## config.mk

```make
export PLATFORM = ihp-sg13g2
export DESIGN_NAME = ru_multiport_flat
export DESIGN_NICKNAME = d
export VERILOG_FILES = /design/src/rtl/ru_multiport_if.sv /design/src/rtl/ru_multiport.sv /design/src/flat_wrapper.sv
export SDC_FILE = /design/constraint.sdc
export NUM_CORES = 2
export LEC_CHECK = 0
export BUFFER_PORTS_ARGS = -buffer_cell sg13g2_buf_2
export CORE_ASPECT_RATIO = 1.75
export CORE_MARGIN = 24
export CORE_UTILIZATION = 55
export DETAILED_ROUTE_END_ITERATION = 8
export PLACE_DENSITY = 0.8
export RECOVER_POWER = 50
export SLEW_MARGIN = 5
export SYNTH_ARGS = -nofsm -noshare
export SYNTH_HDL_FRONTEND = slang
export SYNTH_SLANG_ARGS = --single-unit
```

## constraint.sdc

```tcl
create_clock -name CLK -period 2.9 [get_ports CLK]
set_input_delay 0.29 -clock CLK [delete_from_list [all_inputs] [get_ports CLK]]
set_output_delay 0.29 -clock CLK [all_outputs]
set_load 0.005 [all_outputs]
```

## src/rtl/ru_multiport_if.sv

```systemverilog
// Register-unit access bundle: read addresses/data, write ports and busy-scoreboard control.
interface ru_multiport_if #(
  parameter int XLEN = 32,
  parameter int NREG = 32,
  parameter int NRP  = 2,
  parameter int NWP  = 1
);
  localparam int AW = $clog2(NREG);

  logic [NRP*AW-1:0]   rs;
  logic [NRP*XLEN-1:0] RUrs;
  logic [NRP-1:0]      rs_busy;
  logic [NWP*AW-1:0]   rd;
  logic [NWP*XLEN-1:0] DataWr;
  logic [NWP-1:0]      RUWr;
  logic                busy_set;
  logic [AW-1:0]       busy_rd;

  modport master (output rs, rd, DataWr, RUWr, busy_set, busy_rd,
                  input  RUrs, rs_busy);
  modport slave  (input  rs, rd, DataWr, RUWr, busy_set, busy_rd,
                  output RUrs, rs_busy);
endinterface

```

## src/rtl/ru_multiport.sv

```systemverilog
// Parametrised multi-port register unit with optional write-to-read bypass and a
// per-register busy scoreboard for multi-cycle producers.
module ru_rdport #(
  parameter int XLEN   = 32,
  parameter int NREG   = 32,
  parameter int NWP    = 1,
  parameter bit BYPASS = 1'b1,
  parameter int AW     = $clog2(NREG)
) (
  input  logic [AW-1:0]                i_rs,
  input  logic [NREG-1:0][XLEN-1:0]    i_regs,
  input  logic [NREG-1:0]              i_busy,
  input  logic [NWP-1:0]               i_we,
  input  logic [NWP-1:0][AW-1:0]       i_rd,
  input  logic [NWP-1:0][XLEN-1:0]     i_wd,
  input  logic                         i_byp_en,
  output logic [XLEN-1:0]              o_data,
  output logic                         o_busy
);
  // Ascending port scan lets the highest-index writer win, matching the stored path.
  always_comb begin
    o_data = i_regs[i_rs];
    o_busy = i_busy[i_rs];
    if (BYPASS && i_byp_en && i_rs != '0) begin
      for (int w = 0; w < NWP; w++) begin
        if (i_we[w] && i_rd[w] == i_rs) begin
          o_data = i_wd[w];
          o_busy = 1'b0;
        end
      end
    end
  end
endmodule

module ru_multiport #(
  parameter int              XLEN    = 32,
  parameter int              NREG    = 32,
  parameter int              NRP     = 2,
  parameter int              NWP     = 1,
  parameter bit              BYPASS  = 1'b1,
  parameter logic [XLEN-1:0] SP_INIT = '0
) (
  input logic           CLK,
  input logic           RST_N,
  ru_multiport_if.slave bus
);
  localparam int AW = $clog2(NREG);

  logic [NRP-1:0][AW-1:0]    w_rs;
  logic [NWP-1:0][AW-1:0]    w_rd;
  logic [NWP-1:0][XLEN-1:0]  w_wd;
  logic [NREG-1:0][XLEN-1:0] w_regs;
  logic [NREG-1:0]           w_busy;
  logic [NRP-1:0][XLEN-1:0]  w_rdata;
  logic [NRP-1:0]            w_rbusy;

  assign w_rs        = bus.rs;
  assign w_rd        = bus.rd;
  assign w_wd        = bus.DataWr;
  assign bus.RUrs    = w_rdata;
  assign bus.rs_busy = w_rbusy;

  // x0 has no flops: constant zero, never busy.
  assign w_regs[0] = '0;
  assign w_busy[0] = 1'b0;

  for (genvar r = 1; r < NREG; r++) begin : g_reg
    logic            w_we;
    logic [XLEN-1:0] w_d;
    logic [XLEN-1:0] r_q;
    logic            r_busy;

    always_comb begin
      w_we = 1'b0;
      w_d  = r_q;
      for (int w = 0; w < NWP; w++) begin
        if (bus.RUWr[w] && w_rd[w] == AW'(r)) begin
          w_we = 1'b1;
          w_d  = w_wd[w];
        end
      end
    end

    // A new producer claimed in the same cycle as a write supersedes that write.
    always_ff @(posedge CLK or negedge RST_N) begin
      if (!RST_N) begin
        r_q    <= (r == 2) ? SP_INIT : '0;
        r_busy <= 1'b0;
      end else begin
        if (w_we) r_q <= w_d;
        if (bus.busy_set && bus.busy_rd == AW'(r)) r_busy <= 1'b1;
        else if (w_we)                             r_busy <= 1'b0;
      end
    end

    assign w_regs[r] = r_q;
    assign w_busy[r] = r_busy;
  end

  // Bypass is held off during reset so outputs show the reset image only.
  for (genvar p = 0; p < NRP; p++) begin : g_rp
    ru_rdport #(.XLEN(XLEN), .NREG(NREG), .NWP(NWP), .BYPASS(BYPASS), .AW(AW)) u_rp (
      .i_rs     (w_rs[p]),
      .i_regs   (w_regs),
      .i_busy   (w_busy),
      .i_we     (bus.RUWr),
      .i_rd     (w_rd),
      .i_wd     (w_wd),
      .i_byp_en (RST_N),
      .o_data   (w_rdata[p]),
      .o_busy   (w_rbusy[p])
    );
  end
endmodule

```

## src/flat_wrapper.sv

```systemverilog
// flat-port wrapper written by rule: the top's interface ports become plain ports
module ru_multiport_flat 
#(
  parameter int              XLEN    = 32,
  parameter int              NREG    = 32,
  parameter int              NRP     = 2,
  parameter int              NWP     = 1,
  parameter bit              BYPASS  = 1'b1,
  parameter logic [XLEN-1:0] SP_INIT = '0
)
  (CLK, RST_N, bus_rs, bus_rd, bus_DataWr, bus_RUWr, bus_busy_set, bus_busy_rd, bus_RUrs, bus_rs_busy);
  ru_multiport_if #(.XLEN(XLEN), .NREG(NREG), .NRP(NRP), .NWP(NWP)) bus_i ();
  input logic CLK;
  input logic RST_N;
  input wire logic [$bits(bus_i.rs)-1:0] bus_rs;
  input wire logic [$bits(bus_i.rd)-1:0] bus_rd;
  input wire logic [$bits(bus_i.DataWr)-1:0] bus_DataWr;
  input wire logic [$bits(bus_i.RUWr)-1:0] bus_RUWr;
  input wire logic [$bits(bus_i.busy_set)-1:0] bus_busy_set;
  input wire logic [$bits(bus_i.busy_rd)-1:0] bus_busy_rd;
  output wire logic [$bits(bus_i.RUrs)-1:0] bus_RUrs;
  output wire logic [$bits(bus_i.rs_busy)-1:0] bus_rs_busy;
  assign bus_i.rs = bus_rs;
  assign bus_i.rd = bus_rd;
  assign bus_i.DataWr = bus_DataWr;
  assign bus_i.RUWr = bus_RUWr;
  assign bus_i.busy_set = bus_busy_set;
  assign bus_i.busy_rd = bus_busy_rd;
  assign bus_RUrs = bus_i.RUrs;
  assign bus_rs_busy = bus_i.rs_busy;
  ru_multiport #(.XLEN(XLEN), .NREG(NREG), .NRP(NRP), .NWP(NWP), .BYPASS(BYPASS), .SP_INIT(SP_INIT)) u_core (.CLK(CLK), .RST_N(RST_N), .bus(bus_i));
endmodule
```

---- Yosys cells after proc, flatten, opt, wreduce, memory -nomap -nowiden ----
Index checks and enable logic that the tools add are counted.
word-level totals
  bits of input ports ..................... 56
  output and inout bits ................... 66
  register bits after elaboration ......... 1,023
  logic and storage cells ................. 367
operators by class
  equal/unequal tests ..................... 64
  mux-type cells .......................... 109
  reduce and logical (&&, ||, !) cells .... 130
  magnitude comparators ................... 2
operator list
  cell                count
  $bmux 32 s5         2
  $mux 32             6
  $eq 5x5->1 const B  32
  $mux 1              99
  $eq 5x4->1 const B  16
  $logic_and 1x1->1   66
  $reduce_and 2->1    31
  $reduce_bool 2->1   31
  $eq 5x3->1 const B  8
  $eq 5x2->1 const B  4
  $lt 5x6->1 const B  2
  $bmux 1 s5          2
  $eq 5x1->1 const B  2
  $eq 5x5->1          2
  $reduce_bool 5->1   2

---- Depth between registers and ports, before layout ----
  depth after elaboration ................. 5
  depth in mapped cells ................... 10
  depth with buffers taken out ............ 6

---- Hierarchy ----
From an unflattened synthesis, not the netlist that was laid out.
second synthesis, totals
  cell total of the unflattened synthesis .. 4,086
  area, all modules ....................... 106,643.5 um2
by module, submodules not included
  module        area an instance (um2)  times used  cells each  seq. area each (um2)
  ru_multiport  73,913.2                1           2,436       50,115.5
  ru_rdport     16,365.1                2           825         0.0

---- Worst setup path before layout ----
No wires, ideal clock.
  path kind ............................... input-to-output
  start point ............................. input bus_rs[0]
  end point ............................... output bus_rs_busy[0]
  path buffers ............................ 5
  required time ........................... 2,610 ps
  path slack .............................. 1,420 ps
  arrival time ............................ 1,190 ps
  stages .................................. 9
  cells stage by stage .................... buf_8 -> buf_16 -> buf_16 -> buf_8 -> mux4_1 -> mux4_1 -> nand2b_1 -> a21oi_1 -> buf_1
on the way
  cells in the longest elaborated chain, start to end .. 4
  elaborated cells between the ends (all ways) .. 8
  those cells by class .................... 1 x eq/ne; 4 x mux; 3 x reduce/logical
RTL lines
  what                                                               RTL line                                text
  start: declaration                                                 flat_wrapper.sv:15                      input wire logic [$bits(bus_i.rs)-1:0] bus_rs;
  $bmux 1 s5 or $eq 5x5->1 (tied branches)                           ru_multiport.sv:23, ru_multiport.sv:26
  $mux 1 (not written as such) or $logic_and 1x1->1 (tied branches)  ru_multiport.sv:23, ru_multiport.sv:26
  $mux 1                                                             ru_multiport.sv:26                      if (i_we[w] && i_rd[w] == i_rs) begin
  $mux 1 *                                                           ru_multiport.sv:24                      if (BYPASS && i_byp_en && i_rs != '0) begin
  end: declaration                                                   flat_wrapper.sv:22                      output wire logic [$bits(bus_i.rs_busy)-1:0] bus_rs_busy;
Every way passes the cells marked *; elsewhere a longest branch is shown, timed or not. The select of a mux whose other input is x is not followed.

---- Worst setup path in the final report ----
  start point ............................. input bus_rs[5]
  end point ............................... output bus_RUrs[45]
on the way
  cells in the longest elaborated chain, start to end .. 4
  elaborated cells between the ends (all ways) .. 8
  those cells by class .................... 1 x eq/ne; 4 x mux; 3 x reduce/logical
RTL lines
  what                                                                RTL line                                text
  $bmux 32 s5 or $eq 5x5->1 (tied branches)                           ru_multiport.sv:22, ru_multiport.sv:26
  $mux 32 (not written as such) or $logic_and 1x1->1 (tied branches)  ru_multiport.sv:22, ru_multiport.sv:26
  $mux 32                                                             ru_multiport.sv:26
  $mux 32 *                                                           ru_multiport.sv:24
  end: declaration                                                    flat_wrapper.sv:21                      output wire logic [$bits(bus_i.RUrs)-1:0] bus_RUrs;
Marked as above.

==> results <==
- The arrival time of data at the critical path endpoint is 2.41 ns.
- The number of buffers inserted during clock tree synthesis is 177.
- The top flip-flop cell by instance count after synthesis is dfrbpq_1.
- The share of Yosys cell area claimed by the top area cell type is 0.4728.
- The share of total power dissipated in combinational logic is 0.130.
- Of the available clock period, the critical path in the final layout requires 0.9311.
- The switching fraction of total power is 0.1953.
- In the final layout, the share of cells above drive strength 1 is 0.09936.
- Summed over all layers, the global routing overflow is 0.
- The clock-pin slew on the worst setup and hold paths is 0.02 ns.
- In this run the critical register-to-register path is launched from u_core.g_reg[31].r_busy$_DFFE_PN0P_.
- The share of total power in sequential cells is 0.561.
- The max-fanout violation count is 1.
- After technology mapping, the gate count stands at 4218.
- In this run the worst hold path is classified as primary input to register.
- The sequential fraction of the synthesis area is 0.4728.
- For this design the top-level I/O count stands at 122.
- Ranked by total cell area, the synthesized netlist is headed by dfrbpq_1 47%, mux2_1 19%, mux4_1 15%.
- The area fraction in compound gates after synthesis is 0.04970.
- The reported net switching power is 8.451 mW.
- The flow ran to the end, but the final reports show violations.
- Gates resized during post-CTS repair numbered 0.
- The first global-routing pass estimated 393800 um of wire.
- Counting I/O delays and the setup requirement, the final critical path takes 2.700 ns.
- The number of synthesis warnings is 1.
- The required time of the critical path is 2.61 ns.
- The final hold violation count is 0.
- Setup repair after global routing left no endpoint under its margin.
- The most frequent cell after synthesis is mux2_1.
- The first TritonRoute pass finished after 5 iterations.
- The chip width is 379.9 um.
- The maximum number of pins on one net before global-route repair is 17.
- The cell type contributing the most total cell area after synthesis is dfrbpq_1.
- The simple-gate area share of the yosys netlist is 0.04783.
- The nature of the critical path startpoint is a primary input.
- The average cell area after synthesis is 25.13 um2.
- When the netlist entered floorplanning its net count stood at 4274.
- The number of routed nets with antenna violations is 0.
- The number of DRC markers in iteration 0 is 5041.
- The vias after detailed routing is 43420.
- Headroom to the max-slew limit came out at 0.6356.
- 0 antenna diodes ended up in the layout.
- For the worst-skew pair, the clock arrives at the later sink with an insertion delay of 0.41 ns.
- The worst-case clock skew is 0 ns.
- The number of nets in the layout is 4938.
- The largest family of logic cells by synthesized area is multiplexers.
- The mux share of post-synthesis cell area is 0.3419.
- The number of well taps is 0.
- The leakage power figure is 5765 nW.
- The effective utilization at floorplan is 0.5562.
- The finished layout holds 4881 standard cells, fillers aside.
- The beginning of the critical path is bus_rs[5].
- After synthesis, the netlist uses 40 different library cells.
- The master of the slowest instance on the critical path is buf_1.
- The number of cells traversed by the worst register-to-register path is 2.
- The checks that failed: fanout limit.
- The overall die area is 238800 um2.
- The area growth from synthesis to final layout is 6.893%.
- The total standard cell area after synthesis is 106000 um2.
- The post-cts hold buffer count is 0.
- The register-to-register path setup slack is 2.39 ns.
- The library cell used as clock root buffer is buf_16.
- The total setup violations reported at the end of the flow is 0.
- The total DRC errors in the routed layout is 0.
- The achievable clock frequency is 0.3703 GHz.
- The total area inside the core boundary comes to 190600 um2.
- The endpoint kind of the worst setup timing path is an output pin.
- The number of antenna violations at the first check in global routing is 5.
- The final number of max-transition violations came to 0.
- From bottom edge to top edge, the die measures 628.7 um.
- The routed design has 286500 um of wire.
- The post-synthesis sequential element count is 1023.
- The final setup TNS is 0 ns.
- The clock network fraction of design power is 0.309.
- On the worst path, the slowest cell contributes a delay of 0.33 ns.
- Traced cell by cell, the critical path runs through buf_2, buf_4, buf_1, buf_1, mux4_1, nand2b_1, o21ai_1, nor4_1, a221oi_1, a21oi_1, buf_2.
- The buffer count from post-CTS setup fixing is 0.
- The HPWL reported at the end of detailed placement is 218200 um.
- By count the netlist is led by 1138 x mux2_1, 1023 x dfrbpq_1, 408 x mux4_1, 211 x buf_8, 209 x o21ai_1.
- The H-tree generated during clock tree synthesis spans 5 levels.
- In the global route stage, overall resource usage came out at 0.1510.
- In this run the critical register-to-register path is captured at u_core.g_reg[31].r_busy$_DFFE_PN0P_.
- The highest net fanout along the worst path is 8.
- In this run the worst setup path terminates at bus_RUrs[45].
- The total clock sinks is 1023.
- At the pin with the least slew margin, the transition time is 0.9137 ns.
- By startpoint and endpoint, the worst setup path is classified as primary input to output pin.
- The final weighted congestion in routability-driven placement is 0.5545.
- The via count of the first global-routing pass is 41080.
- Of the total synthesized cell area, the portion taken by XOR and XNOR cells is 0.001233.
- The placement row count is 152.
- Max-cap violations in this run came to 0.
- The ratio of routed vias to standard cells is 8.897.
- The number of buffers on the longest clock path is 4.
- The number of placed instances with taps included is 4701.
- Dividing the detail-routed wire length by the instance count gives 58.69 um.
- The number of buffers added on ports is 121.
- The design internal power is 34.82 mW.
- TritonCTS built the clock tree.
- Dividing total power by cell area gives a power density of 382.0 nW/um2.
- The worst-case IR drop observed on VDD is 13.81 mV.
[cell families after synthesis]
group	Yosys count
mux	1548
flops	1023
buf+inv	568
xor+xnor	9
simple gates	573
compound gates	497
[per-stage QoR]
step	power, mW	utilization	cell area, um2	setup slack [ns]	hold slack [ns]
after global routing	44.15	0.5945	113300	0.1352	0.01132
after CTS	42.99	0.5954	113500	0.2380	0.02671
after global placement	29.57	0.5533	105400	0.2442	0.2821
after detailed placement	29.80	0.5533	105400	0.2464	0.2847
final	43.28	0.5945	113300	0.1997	0.1275
after floorplan	27.90	-	106000	1.420	0.2701
[cell usage in the layout (no fill, tap or decap), types with 3 or more instances in the layout]
cell type / count
buf_2: 237
a21o_1: 12
or2_1: 16
a22oi_1: 133
nand4_1: 24
nor4_2: 7
nor2b_1: 41
xor2_1: 3
nor3_1: 23
nand2b_1: 99
nand2b_2: 5
a221oi_1: 88
and4_1: 4
nor2_1: 96
xnor2_1: 6
mux4_1: 408
buf_4: 34
o21ai_1: 209
buf_8: 12
nor4_1: 18
nand2_1: 137
dfrbpq_1: 1023
or3_1: 4
a21oi_1: 55
inv_1: 32
nand3_1: 71
buf_16: 177
buf_1: 734
nor2_2: 4
and2_1: 18
mux2_1: 1138
[how the worst min path moves through the flow]
stage | start | cells past startpoint | slack [ns] | end
2_1_floorplan | u_core.g_reg[12].r_q[12]$_DFFE_PN0P_ | 2 | 0.27 | u_core.g_reg[12].r_q[12]$_DFFE_PN0P_
3_3_place_gp | u_core.g_reg[2].r_q[21]$_DFFE_PN0P_ | 2 | 0.28 | u_core.g_reg[2].r_q[21]$_DFFE_PN0P_
3_5_place_dp | u_core.g_reg[2].r_q[21]$_DFFE_PN0P_ | 2 | 0.28 | u_core.g_reg[2].r_q[21]$_DFFE_PN0P_
4_1_cts | bus_DataWr[25] | 2 | 0.03 | u_core.g_reg[30].r_q[25]$_DFFE_PN0P_
5_1_grt | bus_DataWr[30] | 2 | 0.01 | u_core.g_reg[2].r_q[30]$_DFFE_PN0P_
6_report | bus_DataWr[25] | 2 | 0.13 | u_core.g_reg[30].r_q[25]$_DFFE_PN0P_
[layout make-up]
cell class	count	area, um2
clock inverters	1	5.443
fillers	8709	77270
clock buffers	177	8029
inverters	34	194.1
repair buffers	1019	8286
multi-input cells	2627	46670
flip-flops and latches	1023	50120
[sequential cells by signal, indices dropped and copies added (netlist names)]
register         flops
u_core.g.r_q       992
u_core.g.r_busy     31
[power groups by stage]
stage,combinational [mW],clock (mW),sequential [mW]
floorplan,4.23,0,23.7
global route,5.94,13.8,24.4
finish,5.62,13.4,24.3
CTS,5.55,13.2,24.2
detailed placement,5.49,0,24.3
global placement,5.37,0,24.2
[worst max-delay path: cells and delay by family]
kind            cells  cell delay, ns
buf+inv             5            1.08
compound gates      3            0.56
mux                 1            0.30
simple gates        2            0.17
[layer usage]
metal,vias up,wire (um),GRT usage
Metal1,18480,-,-
Metal2,21570,136900,0.3780
Metal3,3292,113600,0.2114
Metal4,87,35300,0.03262
Metal5,-,724,0.0003717
(Power assumes the default switching activity.)
